**src/rtl/alu_req_scheduler.sv**
```systemverilog
// Round-robin scheduler sharing one registered ALU among NUM_REQ requesters.
// Commands are decoded into ALU control fields; illegal opcodes never reach the ALU.
//
// state | meaning
// IDLE  | waiting for a request; grants one round-robin winner
// ISSUE | ALU enabled for one cycle with decoded fields
// WAIT  | ALU result settles into C; captured at end of cycle
// RESP  | response held until rsp_ready
module alu_req_scheduler #(
    parameter int DATA_WIDTH = 5,
    parameter int NUM_REQ    = 4,
    parameter int ID_WIDTH   = 2
) (
    input  logic                          clk,
    input  logic                          rst,
    input  logic [NUM_REQ-1:0]            req_valid,
    output logic [NUM_REQ-1:0]            req_ready,
    input  logic [4*NUM_REQ-1:0]          req_op,
    input  logic [DATA_WIDTH*NUM_REQ-1:0] req_a,
    input  logic [DATA_WIDTH*NUM_REQ-1:0] req_b,
    output logic                          rsp_valid,
    input  logic                          rsp_ready,
    output logic [ID_WIDTH-1:0]           rsp_id,
    output logic [DATA_WIDTH:0]           rsp_data,
    output logic                          rsp_err,
    output logic                          alu_en,
    output logic                          alu_a_en,
    output logic                          alu_b_en,
    output logic [2:0]                    alu_a_op,
    output logic [1:0]                    alu_b_op,
    output logic [DATA_WIDTH-1:0]         alu_a,
    output logic [DATA_WIDTH-1:0]         alu_b,
    input  logic [DATA_WIDTH:0]           alu_c,
    output logic                          busy
);

    typedef enum logic [1:0] {S_IDLE, S_ISSUE, S_WAIT, S_RESP} state_t;

    state_t                  r_state;
    state_t                  w_next;
    logic [ID_WIDTH-1:0]     r_ptr;
    logic [ID_WIDTH-1:0]     r_id;
    logic [3:0]              r_op;
    logic [DATA_WIDTH-1:0]   r_a;
    logic [DATA_WIDTH-1:0]   r_b;
    logic [DATA_WIDTH:0]     r_data;
    logic                    r_err;

    logic                    w_gnt_found;
    logic [ID_WIDTH-1:0]     w_gnt_idx;
    logic [3:0]              w_gnt_op;
    logic                    w_gnt_legal;
    logic                    w_dec_a_en;
    logic                    w_dec_b_en;
    logic [2:0]              w_dec_a_op;
    logic [1:0]              w_dec_b_op;

    // Search starts one past the last winner so every requester gets a turn.
    always_comb begin
        w_gnt_found = 1'b0;
        w_gnt_idx   = '0;
        for (int k = 1; k <= NUM_REQ; k++) begin
            logic [ID_WIDTH-1:0] w_idx;
            w_idx = ID_WIDTH'((int'(r_ptr) + k) % NUM_REQ);
            if (!w_gnt_found && req_valid[w_idx]) begin
                w_gnt_found = 1'b1;
                w_gnt_idx   = w_idx;
            end
        end
    end

    assign w_gnt_op    = req_op[4*int'(w_gnt_idx) +: 4];
    assign w_gnt_legal = (w_gnt_op <= 4'd8);

    always_comb begin
        w_dec_a_en = 1'b0;
        w_dec_b_en = 1'b0;
        w_dec_a_op = 3'd0;
        w_dec_b_op = 2'd0;
        case (r_op)
            4'd0: begin w_dec_a_en = 1'b1; w_dec_a_op = 3'd0; end
            4'd1: begin w_dec_a_en = 1'b1; w_dec_a_op = 3'd1; end
            4'd2: begin w_dec_a_en = 1'b1; w_dec_a_op = 3'd2; end
            4'd3: begin w_dec_a_en = 1'b1; w_dec_a_op = 3'd3; end
            4'd4: begin w_dec_a_en = 1'b1; w_dec_a_op = 3'd5; end
            4'd5: begin w_dec_a_en = 1'b1; w_dec_a_op = 3'd6; end
            4'd6: begin w_dec_b_en = 1'b1; w_dec_b_op = 2'd0; end
            4'd7: begin w_dec_a_en = 1'b1; w_dec_b_en = 1'b1; w_dec_b_op = 2'd2; end
            4'd8: begin w_dec_a_en = 1'b1; w_dec_b_en = 1'b1; w_dec_b_op = 2'd3; end
            default: ;
        endcase
    end

    always_comb begin
        w_next = r_state;
        case (r_state)
            S_IDLE:  if (w_gnt_found) w_next = w_gnt_legal ? S_ISSUE : S_RESP;
            S_ISSUE: w_next = S_WAIT;
            S_WAIT:  w_next = S_RESP;
            S_RESP:  if (rsp_ready) w_next = S_IDLE;
            default: w_next = S_IDLE;
        endcase
    end

    always_ff @(posedge clk) begin
        if (rst) begin
            r_state <= S_IDLE;
            r_ptr   <= ID_WIDTH'(NUM_REQ - 1);
            r_id    <= '0;
            r_op    <= '0;
            r_a     <= '0;
            r_b     <= '0;
            r_data  <= '0;
            r_err   <= 1'b0;
        end else begin
            r_state <= w_next;
            case (r_state)
                S_IDLE: begin
                    if (w_gnt_found) begin
                        r_ptr  <= w_gnt_idx;
                        r_id   <= w_gnt_idx;
                        r_op   <= w_gnt_op;
                        r_err  <= !w_gnt_legal;
                        r_data <= '0;
                        // Operands only move for legal ops so the ALU inputs hold otherwise.
                        if (w_gnt_legal) begin
                            r_a <= req_a[DATA_WIDTH*int'(w_gnt_idx) +: DATA_WIDTH];
                            r_b <= req_b[DATA_WIDTH*int'(w_gnt_idx) +: DATA_WIDTH];
                        end
                    end
                end
                S_WAIT:  r_data <= alu_c;
                default: ;
            endcase
        end
    end

    assign req_ready = (r_state == S_IDLE && w_gnt_found) ? (NUM_REQ'(1) << w_gnt_idx) : '0;
    assign busy      = (r_state != S_IDLE);
    assign alu_en    = (r_state == S_ISSUE);
    assign alu_a_en  = alu_en && w_dec_a_en;
    assign alu_b_en  = alu_en && w_dec_b_en;
    assign alu_a_op  = alu_en ? w_dec_a_op : 3'd0;
    assign alu_b_op  = alu_en ? w_dec_b_op : 2'd0;
    assign alu_a     = r_a;
    assign alu_b     = r_b;
    assign rsp_valid = (r_state == S_RESP);
    assign rsp_id    = r_id;
    assign rsp_data  = r_data;
    assign rsp_err   = r_err;

endmodule

```
**config.mk**
```make
export PLATFORM = ihp-sg13g2
export DESIGN_NAME = alu_req_scheduler
export DESIGN_NICKNAME = d
export VERILOG_FILES = /design/src/rtl/alu_req_scheduler.sv
export SDC_FILE = /design/constraint.sdc
export NUM_CORES = 1
export LEC_CHECK = 0
export BUFFER_PORTS_ARGS = -buffer_cell sg13g2_buf_2
export CAP_MARGIN = 25
export CORE_MARGIN = 20
export CORE_UTILIZATION = 30
export DETAILED_ROUTE_END_ITERATION = 10
export PLACE_DENSITY_LB_ADDON = 0.25
export SLEW_MARGIN = 5
export SYNTH_ARGS = -nofsm -noshare
export SYNTH_HDL_FRONTEND = slang
export SYNTH_SLANG_ARGS = --single-unit
```
**constraint.sdc**
```tcl
create_clock -name clk -period 1.81 [get_ports clk]
set_input_delay 0.2715 -clock clk [delete_from_list [all_inputs] [get_ports clk]]
set_output_delay 0.2715 -clock clk [all_outputs]
set_load 0.005 [all_outputs]
```
==> summary.md, run 1 <==
| Metric | Value |
|---|---|
| Area fraction of the dominant cell type after synthesis | 0.417 |
| Slew HR | 0.860 |
| Post-Route Skew | 3.47 ps |
| Yosys synthesis warning count | 1 |
| Num ports | 102 |
| Port-buffer cells | 101 |
| Pre-Repair DR Iteration Count | 4 |
| Non-filler instance count after layout | 318 |
| Maximum buffer depth of the clock tree | 2 |
| Clock network fraction of total power | 0.143 |
| Die footprint | 20400 sq um |
| Worst-margin pin slew | 351 ps |
| Postcts setup bufs | 0 |
| Final hold violation count | 0 |
| Number of distinct library cells after synthesis | 25 |
| Element type at the critical path start | register |
| First-pass GRT wire length | 12.0 mm |
| Count of state elements after synthesis | 27 |
| Final worst path period need | 1700 ps |
| Kind of path behind the tightest hold check | in2reg |
| Combinational share of power | 0.290 |
| Leading area contributor after synthesis | dfrbpq_1 |
| Kind of critical path | reg2out |
| # H-tree levels | 2 |
| Remaining design rule violation count | 0 |
| Antenna diode instance count | 0 |
| Leading register cell type out of synthesis | dfrbpq_1 |
| Maximum number of pins on one net before global-route repair | 9 |
| Synthesized area per cell | 17.6 sq um |
| Slew Viols, Final | 0 |
| Iteration-0 DRC Markers | 40 |
| Critical Path RT | 1540 ps |
| Global-route total usage across every layer | 0.0550 |
| Filler Cells Inserted | 639 |
| Effective utilization at floorplan | 0.315 |
| Max rail drop VDD | 2430 uV |
| Net switching fraction of the power | 0.217 |
| Number of antenna violations at the first check in global routing | 0 |
| Final Setup Violations | 0 |
| Root buffer selected by CTS | buf_4 |
| Peak Freq | 589 MHz |
| Number of placement rows | 26 |
| Total Power | 0.00163 W |
| Pwr per Cell Area | 372 nW/um^2 |
| Routed vias/inst | 5.12 |
| Static leakage | 375 nW |
| Hold-fix buffers, CTS | 0 |
| Number of nets in the layout | 388 |
| Total clock sinks | 27 |
| Maximum capacitance violations | 0 |
| Top area cells in the synthesized netlist | dfrbpq_1 (42%), mux4_1 (17%), mux2_1 (6.3%), a21oi_1 (4.6%), nor2_1 (3.9%) |
| Wire per inst | 26.0 microns |
| Outcome | finished, final reports clean |
| Clock transition at the registers of the reported paths | 50 ps |
| Worst-path maximum fanout | 8 |
| Area growth, synth to finish | 38.2% |
| Sequential fraction of design power | 0.567 |
| Unrepaired setup endpoints after global routing | no |
| Via count of the first global-routing pass | 1813 |
| Number of buffers inserted during clock tree synthesis | 5 |
| Net load switching power | 0.000354 W |
| Width of the die | 143 microns |
| Final wirelength | 8.27 mm |
| Post-Syn Area | 3170 sq um |
| Placed instance count | 312 |
| Int Pwr | 0.00128 W |
| Routability congestion estimate | 0.558 |
| Final worst slack | 113 ps |
| Total via count in the routed design | 1629 |
| Number of resized instances in the post-cts repair step | 0 |
| Proportion of layout cells with a drive suffix above 1 | 0.340 |
| Clock tree from TritonCTS | done |
| Clock latency on the worst-skew pair | 200 ps |
| Remaining Overflow, GRT | 0 |
| Floorplan die height | 143 microns |
| Sort of element at the end of the critical path | output port |
| Setup TNS after final layout | 0 ps |
| Setup Slack @ Placement | 2.09 ps |
| Antenna viol nets, final | 0 |
| Number of max-fanout violations in the final report | 0 |
| Floorplan Core Area | 10000 sq um |
| Final worst-path cycle share | 0.938 |
| Arrival time at the worst endpoint | 1430 ps |
| HPWL after detailed placement | 7.18 mm |
| Tap Cells | 0 |
| Post-synthesis sequential area ratio | 0.417 |
| Gate Count Post-Synth | 180 |
-- registers in the layout (all words and copies together), names as in the netlist --
name      count
rsp_data      6
alu_a         5
alu_b         5
r_op          4
r_ptr         2
r_state       2
rsp_id        2
rsp_err       1
-- routing by layer --
metal	wire length, microns	share of wire	vias to the layer above	global-route usage
Metal5	0	0	-	0
Metal3	3660	0.44	10	0.0889
Metal1	-	-	920	-
Metal2	4580	0.55	699	0.137
Metal4	24	0.0029	0	0
-- synth_stat cells, types with 2 or more instances --
cell type,count
o21ai_1,8
a22oi_1,7
a21oi_1,16
or3_1,2
nand2_1,11
mux4_1,14
and2_1,13
nor2b_1,12
nand3_1,3
nand2b_1,6
inv_1,11
buf_1,7
dfrbpq_1,27
nor3_1,5
buf_2,2
mux2_1,11
nor2_1,17
-- critical path: stages, from the launching register on --
cell      delay (ps)
dfrbpq_1         230
o21ai_1           70
a21oi_1           80
or3_1            180
buf_1            150
buf_1            220
inv_1             60
nor3_1           110
buf_2            110
-- kinds of logic after synthesis --
kind of cell	count (synthesis)	share of synthesized area
mux	25	0.231
simple gates	72	0.195
other cells	1	0.00229
flops	27	0.417
buf+inv	22	0.0527
compound gates	33	0.101
-- metrics by stage --
| stage | utilization | area [sq um] | hold WS [ps] |
|---|---|---|---|
| floorplan | - | 3360 | 285 |
| global placement | 0.428 | 4300 | 304 |
| detailed placement | 0.428 | 4300 | 305 |
| CTS | 0.436 | 4380 | 217 |
| global route | 0.436 | 4380 | 227 |
| finish | 0.436 | 4380 | 227 |
-- layout by cell type (no fill, tap or decap), types with 2 or more instances in the layout --
cell type and count:
a22oi_1 7, buf_2 102, nand2_1 11, and2_1 13
or3_1 2, buf_1 14, nor2_1 17, mux2_1 11
dfrbpq_1 27, nand3_1 3, nand2b_1 6, mux4_1 14
buf_4 5, inv_1 12, a21oi_1 16, o21ai_1 8
nor2b_1 12, nor3_1 5, tiehi 27
-- layout make-up --
| class | count | area (sq um) | share of cell area |
|---|---|---|---|
| inverters | 11 | 59.9 | 0.0137 |
| flip-flops and latches | 27 | 1320 | 0.302 |
| tie cells | 27 | 196 | 0.0447 |
| clock buffers | 5 | 72.6 | 0.0166 |
| multi-input cells | 130 | 1670 | 0.382 |
| clock inverters | 1 | 5.44 | 0.00124 |
| repair buffers | 117 | 1050 | 0.240 |
-- worst paths after layout --
| path | startpoint | endpoint | slack [ps] | depth (start not counted) |
|---|---|---|---|---|
| worst min-delay path | rsp_ready | r_state[1] | 230 | 2 |
| worst max-delay path | r_ptr[0] | req_ready[0] | 110 | 8 |
| worst max register to register | r_ptr[1] | alu_a[3] | 180 | 9 |
| worst min register to register | rsp_id[1] | rsp_id[1] | 310 | 2 |
-- power groups by stage --
stage	sequential (W)	combinational, W	clock (W)
2_1_floorplan	0.000930	0.000319	0
3_3_place_gp	0.000936	0.000474	0
3_5_place_dp	0.000937	0.000477	0
4_1_cts	0.000925	0.000478	0.000246
5_1_grt	0.000929	0.000514	0.000265
6_report	0.000924	0.000473	0.000233
No activity file was read; power rests on OpenSTA's default activity.
==> run 2: changes to the inputs <==
Settings changed: CELL_PAD_IN_SITES_DETAIL_PLACEMENT set to 1, CELL_PAD_IN_SITES_GLOBAL_PLACEMENT set to 1.
==> summary.md, run 2 (synthesized netlist as in run 1, its figures left out) <==
| Metric | Value |
|---|---|
| Final core utilization | 0.435 |
| Critical Path RT | 1540 ps |
| Postcts setup bufs | 0 |
| Remaining design rule violation count | 0 |
| Element type at the critical path start | register |
| Max rail drop VDD | 3600 uV |
| Clock transition at the registers of the reported paths | 50 ps |
| Routed length on Metal4 | 162 microns |
| Number of buffers inserted during clock tree synthesis | 5 |
| Root buffer selected by CTS | buf_4 |
| Maximum buffer depth of the clock tree | 2 |
| First-pass GRT wire length | 12.6 mm |
| Final design instance area without fill | 4370 sq um |
| Total via count in the routed design | 1639 |
| Worst-path cell with the longest stage delay | buf_1 |
| Antenna diode instance count | 0 |
| Final worst-path cycle share | 0.921 |
| Setup TNS after final layout | 0 ps |
| Routability congestion estimate | 0.530 |
| Final wirelength | 8.86 mm |
| Number of resized instances in the post-cts repair step | 0 |
| Num ports | 102 |
| Flip-flop count of the largest register after layout | 6 |
| Arrival time at the worst endpoint | 1400 ps |
| Clock latency on the worst-skew pair | 190 ps |
| Floorplan die height | 143 microns |
| Final worst path period need | 1670 ps |
| Number of max-fanout violations in the final report | 0 |
| Unrepaired setup endpoints after global routing | no |
| Slowest stage delay, CP | 280 ps |
| Iteration-0 DRC Markers | 49 |
| Effective utilization at floorplan | 0.315 |
| Tap Cells | 0 |
| Top layer used by detailed routing | Metal4 |
| Placed inst area | 4290 sq um |
| Wl on Metal2 | 5.08 mm |
| Worst-path maximum fanout | 8 |
| Static leakage | 348 nW |
| HPWL after detailed placement | 7.80 mm |
| Most used cells in the layout excluding fill and tap cells | buf_2 (102), dfrbpq_1 (27), tiehi (27) |
| Outcome | finished, final reports clean |
| Number of antenna violations at the first check in global routing | 0 |
| Port-buffer cells | 101 |
| Filler Cells Inserted | 730 |
| Kind of critical path | reg2out |
| Wire per inst | 28.0 microns |
| Final Setup Violations | 0 |
| Number of nets in the layout | 387 |
| Number of placement rows | 26 |
| Via count of the first global-routing pass | 1804 |
| Detail Route Metal3 WL | 3.62 mm |
| Area growth, synth to finish | 38.0% |
| Pre-Repair DR Iteration Count | 4 |
| Cell-by-cell trace of the critical path | nand2b_1 > a21oi_1 > o21ai_1 > buf_8 > buf_1 > and3_1 > buf_2 |
| Kind of path behind the tightest hold check | in2reg |
| Commonest non-fill, non-tap cell in the layout | buf_2 |
| Worst-margin pin slew | 382 ps |
| Post-Route Skew | 2.95 ps |
| Proportion of layout cells with a drive suffix above 1 | 0.341 |
| Antenna viol nets, final | 0 |
| Pwr per Cell Area | 373 nW/um^2 |
| Routed vias/inst | 5.17 |
| Total clock sinks | 27 |
| Maximum capacitance violations | 0 |
| Global-route total usage across every layer | 0.0581 |
| Width of the die | 143 microns |
| Peak Freq | 600 MHz |
| Hold slack final | 232 ps |
| Slew HR | 0.847 |
| Slew Viols, Final | 0 |
| Sort of element at the end of the critical path | output port |
| Hold-fix buffers, CTS | 0 |
| Maximum number of pins on one net before global-route repair | 9 |
| Die footprint | 20400 sq um |
| Final hold violation count | 0 |
| Floorplan Core Area | 10000 sq um |
| # H-tree levels | 2 |
| Remaining Overflow, GRT | 0 |
| Clock tree from TritonCTS | done |
run 2: cell count changes in the layout (fill, tap and decap cells not counted):
| cell | change |
|---|---|
| buf_1 | -1 |
run 2: cell type report:
cell class	instances	area, sq um	share of cell area
clock buffers	5	72.6	0.0166
clock inverters	1	5.44	0.00124
inverters	11	59.9	0.0137
multi-input cells	130	1670	0.383
flip-flops and latches	27	1320	0.302
tie cells	27	196	0.0448
repair buffers	116	1040	0.239
run 2: where the power goes:
group	internal, W	switching (W)	total [W]
clock network	0.000104	0.000124	0.000228
registers	0.000894	0.0000303	0.000924
logic	0.000278	0.000200	0.000478
run 2: path summary, 6_finish.rpt:
kind	from	endpoint	slack, ps	depth (start not counted)
worst min-delay path	rsp_ready	r_state[1]	230	2
worst max register to register	r_ptr[1]	alu_b[1]	210	9
worst max-delay path	r_ptr[1]	req_ready[1]	140	7
worst min register to register	rsp_err	rsp_err	310	2
run 2: through the flow:
step	power [W]	setup WS (ps)	std cells
after global placement	0.00141	117	311
after floorplan	0.00125	248	206
after global routing	0.00170	28.8	317
final	0.00163	143	317
after detailed placement	0.00142	64.2	311
after CTS	0.00165	111	317
run 2: per-layer routing:
| layer | vias to the layer above | GRT usage |
|---|---|---|
| Metal1 | 915 | - |
| Metal3 | 14 | 0.0867 |
| Metal5 | - | 0 |
| Metal4 | 0 | 0.00163 |
| Metal2 | 710 | 0.152 |
run 2: worst max-delay path, delay by kind of cell (launching register included):
kind	cells	cell delay, ps
buf+inv	3	490
compound gates	2	190
flops	1	240
simple gates	2	290
==> run 3: changes to the inputs <==
Settings changed: CELL_PAD_IN_SITES_GLOBAL_PLACEMENT 1 to 2, CORE_UTILIZATION 30 to 29.
==> summary.md, run 3 (synthesized netlist as in run 1, its figures left out) <==
| Metric | Value |
|---|---|
| Outcome | finished, final reports clean |
| Setup TNS after final layout | 0 ps |
| Clock latency on the worst-skew pair | 190 ps |
| Cell depth of the worst min-delay path | 2 |
| Wire per inst | 27.6 microns |
| Slowest stage delay, CP | 240 ps |
| Max rail drop VDD | 3790 uV |
| Clock network fraction of total power | 0.140 |
| Arrival time at the worst endpoint | 1670 ps |
| Global-route total usage across every layer | 0.0579 |
| Num ports | 102 |
| Floorplan die height | 145 microns |
| Setup Slack @ Placement | 66.6 ps |
| Net load switching power | 0.000355 W |
| HPWL after detailed placement | 7.77 mm |
| Total clock sinks | 27 |
| Total via count in the routed design | 1642 |
| Effective utilization at floorplan | 0.310 |
| Antenna viol nets, final | 0 |
| Sort of element at the end of the critical path | register |
| Number of max-fanout violations in the final report | 0 |
| Post-Route Skew | 1.66 ps |
| Routability congestion estimate | 0.538 |
| Unrepaired setup endpoints after global routing | no |
| Clock transition at the registers of the reported paths | 50 ps |
| Critical Path RT | 1890 ps |
| Worst-margin pin slew | 370 ps |
| Net switching fraction of the power | 0.217 |
| Int Pwr | 0.00128 W |
| Iteration-0 DRC Markers | 52 |
| Final core utilization | 0.430 |
| Root buffer selected by CTS | buf_4 |
| Via count of the first global-routing pass | 1873 |
| Area growth, synth to finish | 38.9% |
| Final wirelength | 8.84 mm |
| # H-tree levels | 2 |
| Remaining design rule violation count | 0 |
| Slew Viols, Final | 0 |
| Final hold violation count | 0 |
| Worst-path cell with the longest stage delay | dfrbpq_1 |
| Kind of critical path | reg2reg |
| First-pass GRT wire length | 13.2 mm |
| Final worst slack | 223 ps |
| Internal reg-to-reg setup slack | 220 ps |
| Worst-path maximum fanout | 7 |
| Proportion of layout cells with a drive suffix above 1 | 0.341 |
| Tap Cells | 0 |
| Peak Freq | 630 MHz |
| Number of buffers inserted during clock tree synthesis | 5 |
| Kind of cell adding the most delay to the critical path | multiplexers |
| Kind of path behind the tightest hold check | in2reg |
| Remaining Overflow, GRT | 0 |
| Floorplan Core Area | 10200 sq um |
| Element type at the critical path start | register |
| Filler Cells Inserted | 759 |
| Width of the die | 145 microns |
| Antenna diode instance count | 0 |
| Commonest non-fill, non-tap cell in the layout | buf_2 |
| Most used cells in the layout excluding fill and tap cells | buf_2 (102), dfrbpq_1 (27), tiehi (27) |
| Die footprint | 20900 sq um |
| Port-buffer cells | 101 |
| Capture point of the worst reg-to-reg path | alu_a[2] |
| Routed vias/inst | 5.13 |
| Final worst path period need | 1590 ps |
| Endpoint of the worst hold path | r_state[1] |
| Maximum capacitance violations | 0 |
| Flip-flop count of the largest register after layout | 6 |
| Final Setup Violations | 0 |
| Sequential fraction of design power | 0.565 |
| Clock tree from TritonCTS | done |
| Worst path bufs/invs | 2 |
| Pwr per Cell Area | 372 nW/um^2 |
| Final worst-path cycle share | 0.877 |
| Cell-by-cell trace of the critical path | nand2b_1 > a21oi_1 > o21ai_1 > buf_8 > mux4_1 > or3_1 > a21o_1 > buf_1 > mux2_1 |
| Static leakage | 356 nW |
| Startpoint of the most critical hold path | rsp_ready |
| Critical register-to-register path startpoint | r_ptr[1] |
| Number of antenna violations at the first check in global routing | 0 |
| Worst R2R Path Depth | 9 |
| Combinational share of power | 0.295 |
| Pre-Repair DR Iteration Count | 4 |
| Maximum buffer depth of the clock tree | 2 |
| Number of placement rows | 26 |
| Slew HR | 0.852 |
| Maximum number of pins on one net before global-route repair | 9 |
| Number of nets in the layout | 390 |
## run 3: cell types whose count changed in the layout (fill, tap and decap cells not counted)
cell   change
buf_4      +1
buf_1      +2
## run 3: metal layers
| layer | up-vias | global-route usage | wire length (microns) |
|---|---|---|---|
| Metal1 | 923 | - | - |
| Metal3 | 3 | 0.0895 | 3850 |
| Metal4 | 0 | 0 | 10 |
| Metal2 | 716 | 0.149 | 4980 |
| Metal5 | - | 0 | 0 |
## run 3: layout make-up
class	count	area [sq um]	share of cell area
clock buffer	5	72.6	0.0165
clock inverter	1	5.44	0.00124
inverter	11	59.9	0.0136
multi-input combinational	130	1670	0.380
sequential	27	1320	0.300
tie	27	196	0.0445
timing repair buffer	119	1070	0.244
## run 3: through the flow
| step | instance area [sq um] | cells | power [W] | hold slack, ps |
|---|---|---|---|---|
| finish | 4400 | 320 | 0.00164 | 230 |
| global route | 4400 | 320 | 0.00172 | 214 |
| CTS | 4400 | 320 | 0.00166 | 219 |
| detailed placement | 4320 | 314 | 0.00143 | 300 |
| global placement | 4320 | 314 | 0.00142 | 294 |
| floorplan | 3360 | 206 | 0.00125 | 285 |
## run 3: worst max-delay path by stage
stage | startpoint | end | slack (ps) | depth (start not counted)
final | r_ptr[1] | alu_a[2] | 220 | 9
after floorplan | req_valid[3] | alu_b[0] | 250 | 9
after global routing | r_ptr[1] | alu_a[2] | 100 | 9
after global placement | req_valid[3] | alu_b[4] | 100 | 9
after CTS | r_ptr[1] | req_ready[1] | 70 | 7
after detailed placement | req_valid[3] | alu_b[4] | 70 | 9
## run 3: power by group through the flow
| stage | Combinational (W) | Sequential [W] | Clock (W) |
|---|---|---|---|
| 3_5_place_dp | 0.000493 | 0.000938 | 0 |
| 3_3_place_gp | 0.000487 | 0.000936 | 0 |
| 5_1_grt | 0.000531 | 0.000930 | 0.000260 |
| 4_1_cts | 0.000494 | 0.000926 | 0.000242 |
| 2_1_floorplan | 0.000319 | 0.000930 | 0 |
| 6_report | 0.000483 | 0.000925 | 0.000230 |
## run 3: timing repair
action,4_1_cts,5_1_grt
hold buffers,0,0
setup buffers,0,0
gates resized for setup,0,1
endpoints found under the setup margin,0,1
